$ cat src/rtl/fifo_wr.sv
// rtl/fifo_wr.sv - async FIFO write-side pointer, full, level and overflow control (option macro: FIFO_WR_OVERFLOW_EN)
module fifo_wr #(
    parameter int ADDR_WIDTH     = 4,
    parameter int ALMOST_FULL_TH = 6
) (
    input  logic                  wclk,
    input  logic                  wrst_n,
    input  logic                  winc,
    input  logic [ADDR_WIDTH-1:0] wq2_rptr,
    input  logic                  wovf_clr,
    output logic                  wen,
    output logic [ADDR_WIDTH-2:0] waddr,
    output logic [ADDR_WIDTH-1:0] wptr,
    output logic                  wfull,
    output logic [ADDR_WIDTH-1:0] wlevel,
    output logic                  walmost_full,
    output logic                  woverflow
);

    localparam logic [ADDR_WIDTH-1:0] AF_TH     = ADDR_WIDTH'(ALMOST_FULL_TH);
    // Inverting the two MSBs of the read Gray pointer gives the write pointer value at full.
    localparam logic [ADDR_WIDTH-1:0] FULL_MASK = ADDR_WIDTH'(3) << (ADDR_WIDTH - 2);

    logic [ADDR_WIDTH-1:0] wbin;
    logic [ADDR_WIDTH-1:0] wbin_next;
    logic [ADDR_WIDTH-1:0] wgray_next;
    logic [ADDR_WIDTH-1:0] rbin;

    assign wfull      = (wptr == (wq2_rptr ^ FULL_MASK));
    assign wen        = winc & ~wfull;
    assign wbin_next  = wbin + {{(ADDR_WIDTH-1){1'b0}}, wen};
    assign wgray_next = wbin_next ^ (wbin_next >> 1);
    assign waddr      = wbin[ADDR_WIDTH-2:0];

    always_comb begin
        rbin = '0;
        rbin[ADDR_WIDTH-1] = wq2_rptr[ADDR_WIDTH-1];
        for (int i = ADDR_WIDTH - 2; i >= 0; i--) begin
            rbin[i] = rbin[i+1] ^ wq2_rptr[i];
        end
    end

    assign wlevel       = wbin - rbin;
    assign walmost_full = (wlevel >= AF_TH);

    always_ff @(posedge wclk or negedge wrst_n) begin
        if (!wrst_n) begin
            wbin <= '0;
            wptr <= '0;
        end else begin
            wbin <= wbin_next;
            wptr <= wgray_next;
        end
    end

`ifdef FIFO_WR_OVERFLOW_EN
    // A dropped write in the same cycle as a clear keeps the flag set.
    always_ff @(posedge wclk or negedge wrst_n) begin
        if (!wrst_n) begin
            woverflow <= 1'b0;
        end else if (winc && wfull) begin
            woverflow <= 1'b1;
        end else if (wovf_clr) begin
            woverflow <= 1'b0;
        end
    end
`else
    logic unused_ovf_clr;
    assign unused_ovf_clr = wovf_clr;
    assign woverflow      = 1'b0;
`endif

endmodule

$ cat config.mk
export PLATFORM = ihp-sg13g2
export DESIGN_NAME = fifo_wr
export DESIGN_NICKNAME = d
export VERILOG_FILES = /design/src/rtl/fifo_wr.sv
export SDC_FILE = /design/constraint.sdc
export NUM_CORES = 1
export LEC_CHECK = 0
export ABC_AREA = 1
export BUFFER_PORTS_ARGS = -buffer_cell sg13g2_buf_2
export CORE_AREA = 25 25 88 91
export DETAILED_ROUTE_END_ITERATION = 10
export DIE_AREA = 0 0 113 116
export GPL_TIMING_DRIVEN = 1
export PLACE_DENSITY = 0.48
export SLEW_MARGIN = 10
export SYNTH_ARGS = -nofsm -noshare
export SYNTH_HDL_FRONTEND = slang
export SYNTH_SLANG_ARGS = --single-unit
$ cat constraint.sdc
create_clock -name wclk -period 0.96 [get_ports wclk]
set_input_delay 0.096 -clock wclk [delete_from_list [all_inputs] [get_ports wclk]]
set_output_delay 0.096 -clock wclk [all_outputs]
set_load 0.05 [all_outputs]
==> results of run 1 <==
==> power by group through the flow <==
stage | Sequential (W) | Combinational, W | Clock, W
2_1_floorplan | 0.000946 | 0.000801 | 0
3_3_place_gp | 0.000691 | 0.00155 | 0
3_5_place_dp | 0.000695 | 0.00156 | 0
4_1_cts | 0.000689 | 0.00192 | 0.000129
5_1_grt | 0.000700 | 0.00207 | 0.000140
6_report | 0.000686 | 0.00193 | 0.000124
==> sequential cells by signal, summed over array words and instances (netlist names) <==
signal  cells
wbin        4
wptr        3
==> metrics by stage <==
stage	total power [W]	hold slack [ns]	instance area, µm²
4_1_cts	0.00274	0.190	1660
3_5_place_dp	0.00225	0.341	1340
3_3_place_gp	0.00224	0.341	1340
6_report	0.00274	0.190	1670
5_1_grt	0.00291	0.186	1670
2_1_floorplan	0.00175	0.193	976
==> layout make-up <==
class / instances / area [µm²] / area share
Clock buffer: 3 / 27.2 / 0.0163
Multi-Input combinational cell: 51 / 548 / 0.329
Timing Repair Buffer: 55 / 657 / 0.394
Clock inverter: 1 / 5.44 / 0.00326
Sequential cell: 7 / 356 / 0.213
Inverter: 11 / 67.1 / 0.0403
Tie cell: 1 / 7.26 / 0.00435
==> layout by cell type (no fill, tap or decap), types with 4 or more instances in the layout <==
master / instances
nand2_1: 4
buf_1: 29
xnor2_1: 8
inv_1: 10
buf_8: 7
buf_2: 19
dfrbpq_2: 7
nand3_1: 10
nand2_2: 14
==> cells by family after synthesis <==
family          count (synthesis)  synth area share
flops                           7             0.365
buf+inv                        12            0.0714
xor+xnor                       11             0.170
simple gates                   38             0.363
compound gates                  2            0.0232
other cells                     1           0.00772
==> layer usage <==
layer   vias up  GRT usage  part of all wire
Metal2      197     0.0686              0.61
Metal3        2     0.0384              0.39
Metal5        -          0                 0
Metal4        0          0            0.0031
Metal1      334          -                 -
==> path summary, 6_finish.rpt <==
kind                                        start                 to  slack, ns  cells after the start
worst max-delay path                  wq2_rptr[3]       walmost_full      -0.18                     10
worst max register to register  wptr[0]$_DFF_PN0_  wptr[1]$_DFF_PN0_      -0.08                      8
worst min register to register  wbin[3]$_DFF_PN0_  wptr[2]$_DFF_PN0_       0.42                      3
min in group wclk                            winc  wbin[0]$_DFF_PN0_       0.29                      6
worst min-delay path                       wrst_n  wbin[0]$_DFF_PN0_       0.19                      1
max in group asynchronous                  wrst_n  wptr[2]$_DFF_PN0_       0.75                      1
==> worst max-delay path: stages <==
cell and delay (ns):
buf_16 0.05, xor2_1 0.13, nand2_2 0.08, nand3_1 0.06, nand3_1 0.11, buf_2 0.11, xor2_1 0.11, nand3_1 0.05
nand3_1 0.11, buf_8 0.12
==> repair_timing <==
| item | CTS | global route |
|---|---|---|
| pin swaps | 11 | 8 |
| gates cloned | 0 | 0 |
| setup endpoints to repair | 11 | 14 |
| setup buffers | 9 | 4 |
| resized for setup | 25 | 4 |
==> results.md, run 1 <==
- The region available for standard cell placement spans between 4000 and 5000 µm².
- For this run the aggregate overflow at the end of global routing stands at 0.
- The register bit count reported by yosys is 7.
- The initial utilization of the core area, before any placement, comes to 0.234.
- The residual DRC count is 0.
- The number of clock sinks is 7.
- Power spread over the standard cell area amounts to 1640 nW/µm².
- After detailed routing, the wire length on Metal2 is roughly 1.4 mm.
- The count of filler cells inserted in the layout is around 280.
- Yosys instantiated no cell more often than inv_1.
- The commonest cells after synthesis are 11 x inv_1, 10 x nand2_2, 10 x nand3_1, 8 x nand2_1, 8 x xnor2_1.
- In this run the vertical extent of the chip is 116 µm.
- The number of input and output port buffers inserted is 20.
- The synthesized area is ~940 µm².
- Sorting the synthesized cells by area gives the leading types as dfrbpq_1 36%, xnor2_1 12%, nand2_2 12%, nand3_1 9.7%, inv_1 6.4%.
- The internal power of the cells totals 0.00156 W.
- The critical setup path kind is in -> out.
- Setup repair after global routing could not meet its margin everywhere.
- The floorplan step defined a die boundary enclosing approximately 13000 µm².
- The number of tap instances is 0.
- The worst-case setup margin in the final layout is -0.176 ns.
- The worst setup path is launched from an input pin.
- The final number of setup-violating endpoints is 13.
- Synthesis produced a netlist with a net count of 79.
- The share of the Yosys chip area taken by registers is 0.365.
- The number of cells in the design after placement is 116.
- The routed length on Metal4 is approximately 7 µm.
- The switching power of the nets is roughly 0.0012 W.
- At the pin with the least slew margin, the transition time is about 0.12 ns.
- Clock latency on the worst-skew pair, taken at its later pin, is roughly 0.14 ns.
- The number of cell rows is 17.
- The first detailed-routing pass ran for 2 iterations.
- The DRC violation total after the first TritonRoute iteration is 13.
- The required arrival time at the worst endpoint is 0.86 ns.
- The primary flip-flop cell chosen by synthesis mapping is dfrbpq_1.
- The number of max-fanout violations in the final report was 0.
- The final-stage net count is between 100 and 150.
- The kind of path behind the tightest hold check is in -> async.
- The number of hold buffers added after CTS was 0.
- The final critical-path share of the clock period is 1.18.
- The count of different cell masters after synthesis is 15.
- The total via count in the routed design is ~530.
- 0 antenna diodes ended up in the layout.
- The maximum fanout encountered on the critical timing path is 4.
- The first global-routing pass estimated between 3 and 4 mm of wire.
- In this run the number of H-tree levels came out at 1.
- The worst-case vdd ir drop is between 10 and 15 mV.
- The final weighted congestion in routability-driven placement is roughly 0.5.
- The placed wire-length estimate after detailed placement is about 1.9 mm.
- In the routed layout, each cell is associated on average with a via count of around 4.1.
- The pin count of the biggest net entering global routing is 8.
- The power share of the clock group is 0.045.
- The number of max-cap violations is 0.
- The number of buffers created by CTS is 3.
- The share of post-route cells with drive strength above 1 is 0.426.
- No sink is reached through more buffers than the 2 on the longest clock path.
- The clock tree root driver cell is buf_2.
- The final number of max-transition violations is 0.
- The wire length reported by the detailed router is 2.28 mm.
- Summed over all failing endpoints, the final setup total negative slack is -0.970 ns.
- The leakage power figure is roughly 160 nW.
- The number of antenna violations at the first check in global routing is 0.
- The synthesized design spends more area on one cell type than any other, namely dfrbpq_1.
- TritonCTS built the clock tree.
- The share of total power dissipated in sequential elements is 0.251.
- The mean instance size in the synthesized netlist is 13.2 µm².
- The share of the synthesized area in the top cell type is 0.365.
- The worst setup path is captured at an output pin.
- The checks that failed: negative setup slack.
- The proportion of power drawn by combinational gates is 0.704.
- The endpoint arrival time on the critical path is 1.04 ns.
- Clock-pin slew was measured on the worst setup and hold paths at 0.04 ns.
- The number of endpoints with negative hold slack in the final report is 0.
- After detailed routing, the average wire length per cell comes to 17.7 µm.
- The via count of the first global-routing pass is around 600.
- The layout-stage area growth over the synthesis result is 77.4%.
- Once layout is complete, the utilization of the core stands at 0.416.
- The count of pins on the block boundary is 23.
- The worst slew margin relative to its limit is 0.950.
- The Metal3 wirelength from detailed routing is 885 µm.
- The achievable frequency is just under 900 MHz.
- The routed design could run at a clock period as short as ~1.1 ns.
- The setup slack at placement is -0.199 ns.
- For this run, the number of Yosys warnings is 1.
- The final clock skew is slightly above 0.0006 ns.
- The count of nets left with antenna violations once routing finished came out at 0.
- The flow ran to the end, but the final reports show violations.
- The finished layout holds roughly 130 standard cells, fillers aside.
- The fraction of power spent switching nets is 0.431.
- The overall track demand over capacity in global routing is 0.0260.
- The die is 113 µm wide.
- In the synthesized netlist, the number of instances is just over 70.
(Power assumes the default switching activity.)
==> run 2, diff against run 1 <==
Settings changed: CELL_PAD_IN_SITES_DETAIL_PLACEMENT set to 1, CELL_PAD_IN_SITES_GLOBAL_PLACEMENT set to 2, PLACE_DENSITY 0.48 to 0.73.
==> results.md, run 2 (same netlist as run 1, synthesis figures left out) <==
- The wire length of the first global-routing pass is 4.02 mm (+7.7%).
- The end point of the critical path is walmost_full.
- CTS placed an instance of buf_2 at the clock tree root.
- The number of cell rows was 17 (unchanged).
- The total negative setup slack is -1.28 ns (-0.315 ns).
- The placed wire-length estimate after detailed placement was 2.09 mm (+12%).
- The combined flip-flop and latch cell area is 356 µm² (unchanged).
- The area inside the core boundary was 4010 µm² (unchanged).
- In the layout the commonest cells are 31 x buf_1, 17 x buf_2, 14 x nand2_2.
- The starting density of the core came to 0.234 (unchanged).
- TritonCTS built the clock tree.
- The overall track demand over capacity in global routing is 0.0290 (+0.00305).
- The full die area came to 13100 µm² (unchanged).
- The kind of path behind the tightest hold check is in -> async.
- The mean number of vias per cell was 4.33 (+4.7%).
- The number of cells in the design after placement is 117 (+0.86%).
- The clock period minus worst slack is 1.16 ns (+0.0257 ns).
- The area of combinational cells with multiple inputs is 552 µm² (+0.66%).
- The total congestion overflow after global routing is 0 (unchanged).
- The maximum cell stage delay along the critical path is 0.14 ns (about the same).
- The required arrival time at the worst endpoint is 0.86 ns (about the same).
- The via count of the first global-routing pass was 637 (+6.7%).
- The largest registers in the layout are wbin: 4 flops, wptr: 3 flops.
- The critical path in this run is classified as in -> out.
- The final-stage net count is 138 (unchanged).
- The number of input and output port buffers inserted was 20 (unchanged).
- The endpoint arrival time on the critical path was 1.07 ns (+0.03 ns).
- The worst hold slack is 0.169 ns (-0.0214 ns).
- The residual DRC count was 0 (unchanged).
- The endpoint identified for the worst register-to-register timing path is wptr[1]$_DFF_PN0_.
- The final clock skew is 0.00494 ns (+0.00432 ns).
- The depth of the most critical reg-to-reg path is 9 (+1).
- The checks that failed: negative setup slack.
- The endpoint class of the critical path is an output pin.
- The number of antenna violations at the first check in global routing is 0 (unchanged).
- In this design, the critical path's most frequently occurring cell is nand2_2.
- The leading cell type in the layout, fill and taps excluded is buf_1.
- The final number of setup-violating endpoints is 13 (unchanged).
- The source of the worst register-to-register timing path is wptr[0]$_DFF_PN0_.
- Setup repair after global routing could not meet its margin everywhere.
- The worst-case vdd ir drop is 10.4 mV (+2.3%).
- The share of post-route cells with drive strength above 1 came to 0.426 (unchanged).
- The run finished, with violations left.
- The number of tap instances came to 0 (unchanged).
- The post-CTS clock slew at the launch and capture registers of the worst setup and hold paths came to 0.05 ns (about the same).
- The setup slack at placement was -0.300 ns (-0.101 ns).
- The number of clock sinks is 7 (unchanged).
- The ratio of total power to cell area is 1660 nW/µm² (+1.0%).
- The horizontal extent of the die is 113 µm (unchanged).
- The final weighted congestion in routability-driven placement is 0.490 (-1.4%).
- The DRC violation total after the first TritonRoute iteration is 24 (+11).
- The number of inserted diodes is 0 (unchanged).
- The per-cell routed wire length is 18.9 µm (+6.8%).
- The slew at the pin closest to its max-slew limit was 0.144 ns (+0.0194 ns).
- The number of buffers created by CTS was 3 (unchanged).
- The final non-filler cell total was 129 (unchanged).
- The worst slew margin relative to its limit is 0.942 (-0.00772).
- The remaining antenna violation count after routing was 0 (unchanged).
- The number of max-cap violations is 0 (unchanged).
- The detailed-router iteration count before antenna repair came to 4 (+2).
- The signal on the critical path passes through buf_16 > inv_1 > nand2_2 > nand2_2 > nand2_2 > nand3_1 > nand3_1 > nand2_2 > nand2_2 > nand2_2 > nand2_2 > nand2_2 > nand3_1 > buf_8.
- The maximum fanout encountered on the critical timing path is 4 (unchanged).
- The clock tree buffer depth came to 2 (unchanged).
- The register containing the most flip-flops in the final layout is wbin.
- The count of pins on the block boundary came to 23 (unchanged).
- The worst-case setup margin in the final layout was -0.202 ns (-0.0257 ns).
- The total via count in the routed design came to 558 (+4.7%).
- The critical path's slowest cell is nand3_1.
- The pin count of the biggest net entering global routing came to 8 (unchanged).
- The clock latency at the later pin of the worst-skew pair was 0.16 ns (+0.02 ns).
- The wire length reported by the detailed router is 2.44 mm (+6.8%).
- From synthesis to final layout, the design area changed by 77.6%.
- The number of flip-flops in the largest register is 4 (unchanged).
- The count of filler cells inserted in the layout is 313 (+13%).
- The startpoint type of the worst setup path is an input pin.
- The final critical-path share of the clock period is 1.21 (+0.0268).
- The final number of max-transition violations is 0 (unchanged).
- The achievable frequency is 860 MHz (-2.2%).
- Tracing the worst setup path back leads to its startpoint at wq2_rptr[3].
- The leakage power figure is 145 nW (-7.8%).
- The die height is 116 µm (unchanged).
- The number of max-fanout violations in the final report is 0 (unchanged).
- The setup slack on the worst flop-to-flop path is -0.12 ns (-0.04 ns).
- The number of endpoints with negative hold slack in the final report is 0 (unchanged).
- The number of H-tree levels is 1 (unchanged).
## run 2: final cells by class
class,count,share of cell area
repair buffers,55,0.391
multi-input cells,51,0.330
flip-flops and latches,7,0.213
inverters,11,0.0413
clock buffers,3,0.0163
tie cells,1,0.00435
clock inverters,1,0.00326
## run 2: report_power, final
part           internal, W  switching [W]
Clock            0.0000649      0.0000722
Sequential        0.000631      0.0000594
Combinational     0.000867        0.00108
Total              0.00156        0.00121
## run 2: repair_timing
| action | in CTS | in global routing |
|---|---|---|
| endpoints found under the setup margin | 13 | 14 |
| hold buffers | 0 | 0 |
| setup buffers | 8 | 1 |
| gates resized for setup | 23 | 5 |
| pin swaps | 7 | 5 |
## run 2: metrics by stage
stage           util  power (W)  area (µm²)
3_5_place_dp   0.336    0.00228        1350
6_report       0.416    0.00277        1670
2_1_floorplan      -    0.00175         976
4_1_cts        0.409    0.00276        1640
3_3_place_gp   0.336    0.00224        1350
5_1_grt        0.416    0.00296        1670
## run 2: worst min-delay path by stage
stage,to,start,slack (ns)
4_1_cts,wbin[1]$_DFF_PN0_,wrst_n,0.17
6_report,wbin[1]$_DFF_PN0_,wrst_n,0.17
2_1_floorplan,wbin[0]$_DFF_PN0_,wrst_n,0.19
5_1_grt,wptr[0]$_DFF_PN0_,wrst_n,0.16
3_3_place_gp,wbin[0]$_DFF_PN0_,wrst_n,0.34
3_5_place_dp,wptr[0]$_DFF_PN0_,wrst_n,0.34
## run 2: metal layers
layer | vias up | global-route usage | wire [µm]
Metal5 | - | 0 | 0
Metal2 | 221 | 0.0840 | 1580
Metal3 | 0 | 0.0370 | 862
Metal1 | 337 | - | -
Metal4 | 0 | 0 | 0
## run 2: critical path: cells and delay by family
| kind | cells | cell delay, ns |
|---|---|---|
| and+or+nand+nor | 11 | 0.75 |
| buffers and inverters | 3 | 0.22 |
==> run 3, diff against run 2 <==
Settings changed: BUFFER_PORTS_ARGS -buffer_cell sg13g2_buf_2 to unset, DONT_BUFFER_PORTS set to 1, PLACE_DENSITY 0.73 to 0.61.
==> results.md, run 3 (same netlist as run 1, synthesis figures left out) <==
- The via count of the first global-routing pass is 558 (-12%).
- The placed wire-length estimate after detailed placement is 1.90 mm (-8.9%).
- The total placed instance area is 1280 µm² (-5.4%).
- Setup repair after global routing could not meet its margin everywhere.
- The number of endpoints with negative hold slack in the final report came to 0 (unchanged).
- The final clock skew is 0.00321 ns (-0.00173 ns).
- The number of flip-flops in the largest register came to 4 (unchanged).
- In this run the critical register-to-register path is captured at wptr[1]$_DFF_PN0_.
- The post-CTS clock slew at the launch and capture registers of the worst setup and hold paths was 0.04 ns (about the same).
- The share of the core filled with cells is 0.351 (-0.0656).
- The clock tree buffer depth came to 2 (unchanged).
- The die height is 116 µm (unchanged).
- The number of buffers created by CTS is 3 (unchanged).
- The count of pins on the block boundary is 23 (unchanged).
- The worst slew margin relative to its limit is 0.894 (-0.0488).
- The post-route cell area is 1410 µm² (-16%).
- The share of post-route cells with drive strength above 1 was 0.355 (-0.0718).
- The register containing the most flip-flops in the final layout is wbin.
- The final reports fail on negative setup slack.
- The number of H-tree levels came to 1 (unchanged).
- The worst-case setup margin in the final layout is -0.165 ns (+0.0371 ns).
- The achievable frequency is 889 MHz (+3.3%).
- The endpoint class of the critical path is an output pin.
- The number of clock sinks is 7 (unchanged).
- The depth of the most critical reg-to-reg path is 7 (-2).
- The leakage power figure is 161 nW (+10%).
- The wire length reported by the detailed router is 2.14 mm (-12%).
- The number of cell rows is 17 (unchanged).
- The clock period minus worst slack was 1.12 ns (-0.0371 ns).
- The setup slack at placement is -0.179 ns (+0.121 ns).
- The critical setup path kind is in -> out.
- The final number of setup-violating endpoints is 7 (-6).
- Leaving out fill and tap cells, the most frequent cells in the layout are 28 x buf_1, 14 x nand2_2, 10 x nand3_1.
- The remaining antenna violation count after routing is 0 (unchanged).
- The number of inserted diodes came to 0 (unchanged).
- The final number of max-transition violations came to 0 (unchanged).
- The worst-case vdd ir drop was 6.96 mV (-33%).
- The leading cell type in the layout, fill and taps excluded is buf_1.
- The mean number of vias per cell was 4.27 (-1.2%).
- The number of max-cap violations is 0 (unchanged).
- The total via count in the routed design is 470 (-16%).
- The number of antenna violations at the first check in global routing came to 0 (unchanged).
- The horizontal extent of the die is 113 µm (unchanged).
- The number of max-fanout violations in the final report is 0 (unchanged).
- The final-stage net count is 119 (-14%).
- The overall track demand over capacity in global routing is 0.0250 (-0.00407).
- The TritonCTS clock tree is done.
- The count of filler cells inserted in the layout is 312 (-0.32%).
- The setup slack on the worst flop-to-flop path was -0.01 ns (+0.11 ns).
- The detailed-router iteration count before antenna repair is 2 (-2).
- The number of hold-repair buffers added at the cts stage was 0 (unchanged).
- The clock latency at the later pin of the worst-skew pair was 0.15 ns (about the same).
- The worst hold slack is 0.0418 ns (-0.127 ns).
- The number of tap instances is 0 (unchanged).
- STA classifies the critical path startpoint as an input pin.
- The number of input and output port buffers inserted is 0 (-100%).
- The residual DRC count is 0 (unchanged).
- The ratio of total power to cell area is 1800 nW/µm² (+8.4%).
- The run finished, with violations left.
- The maximum fanout encountered on the critical timing path is 4 (unchanged).
- The per-cell routed wire length was 19.5 µm (+2.9%).
- The area inside the core boundary was 4010 µm² (unchanged).
- Clock tree synthesis selected as its root buffer the cell buf_2.
- The wire length of the first global-routing pass came to 3.55 mm (-12%).
- The final weighted congestion in routability-driven placement is 0.503 (+2.6%).
- The required arrival time at the worst endpoint is 0.86 ns (about the same).
- The slew at the pin closest to its max-slew limit is 0.267 ns (+0.122 ns).
- The endpoint arrival time on the critical path is 1.03 ns (-0.04 ns).
- The final critical-path share of the clock period is 1.17 (-0.0387).
- The largest registers in the layout are wbin: 4 flops, wptr: 3 flops.
- The source of the worst register-to-register timing path is wptr[0]$_DFF_PN0_.
- The total congestion overflow after global routing is 0 (unchanged).
- The layout-stage area growth over the synthesis result is 49.6%.
- The kind of path behind the tightest hold check is in -> async.
- The starting density of the core was 0.234 (unchanged).
- The full die area is 13100 µm² (unchanged).
- The DRC violation total after the first TritonRoute iteration is 27 (+13%).
- The pin count of the biggest net entering global routing was 8 (unchanged).
## run 3: timing repair
item | CTS | global route
endpoints found under the hold margin | 0 | 0
pin swaps | 5 | 7
setup endpoints to repair | 10 | 14
setup buffers | 7 | 2
resized for setup | 8 | 2
## run 3: worst max-delay path, cell delays in order
cell and delay (ns):
xor2_1 0.14, nand2_2 0.09, nand3_1 0.07, nand3_1 0.08, buf_4 0.09, nand2_2 0.04, nand2_2 0.05, nand2_2 0.05
nand2_2 0.05, nand2_2 0.04, nand3_1 0.11, buf_8 0.12
## run 3: how the worst max path moves through the flow
stage	startpoint	endpoint	slack, ns	cells after the start
after floorplan	wq2_rptr[3]	walmost_full	-0.39	7
after global placement	wq2_rptr[3]	walmost_full	-0.14	11
after detailed placement	wq2_rptr[3]	walmost_full	-0.18	11
after CTS	wq2_rptr[3]	walmost_full	-0.17	10
after global routing	wq2_rptr[3]	walmost_full	-0.25	12
final	wq2_rptr[3]	walmost_full	-0.16	12
## run 3: metrics by stage
stage	std cells	TNS (ns)	power (W)
floorplan	71	-0.739	0.00175
global placement	101	-0.464	0.00235
detailed placement	101	-0.581	0.00237
CTS	112	-0.693	0.00256
global route	110	-1.47	0.00271
finish	110	-0.423	0.00253
## run 3: final cells by class
cell class	instances	area [µm²]	area share
clock buffers	3	27.2	0.0194
clock inverters	1	5.44	0.00387
inverters	11	68.9	0.0490
multi-input cells	51	552	0.392
flip-flops and latches	7	356	0.253
tie cells	1	7.26	0.00516
repair buffers	36	390	0.277
## run 3: routing by layer
layer,routed length (µm),part of all wire,vias to the layer above,track usage
Metal5,0,0,-,0
Metal4,0,0,0,0
Metal3,834,0.39,0,0.0361
Metal2,1310,0.61,175,0.0668
Metal1,-,-,295,-
## run 3: power by group
part / switching [W] / internal, W
sequential: 0.0000562 / 0.000631
clock: 0.0000619 / 0.0000646
combinational: 0.00101 / 0.000702
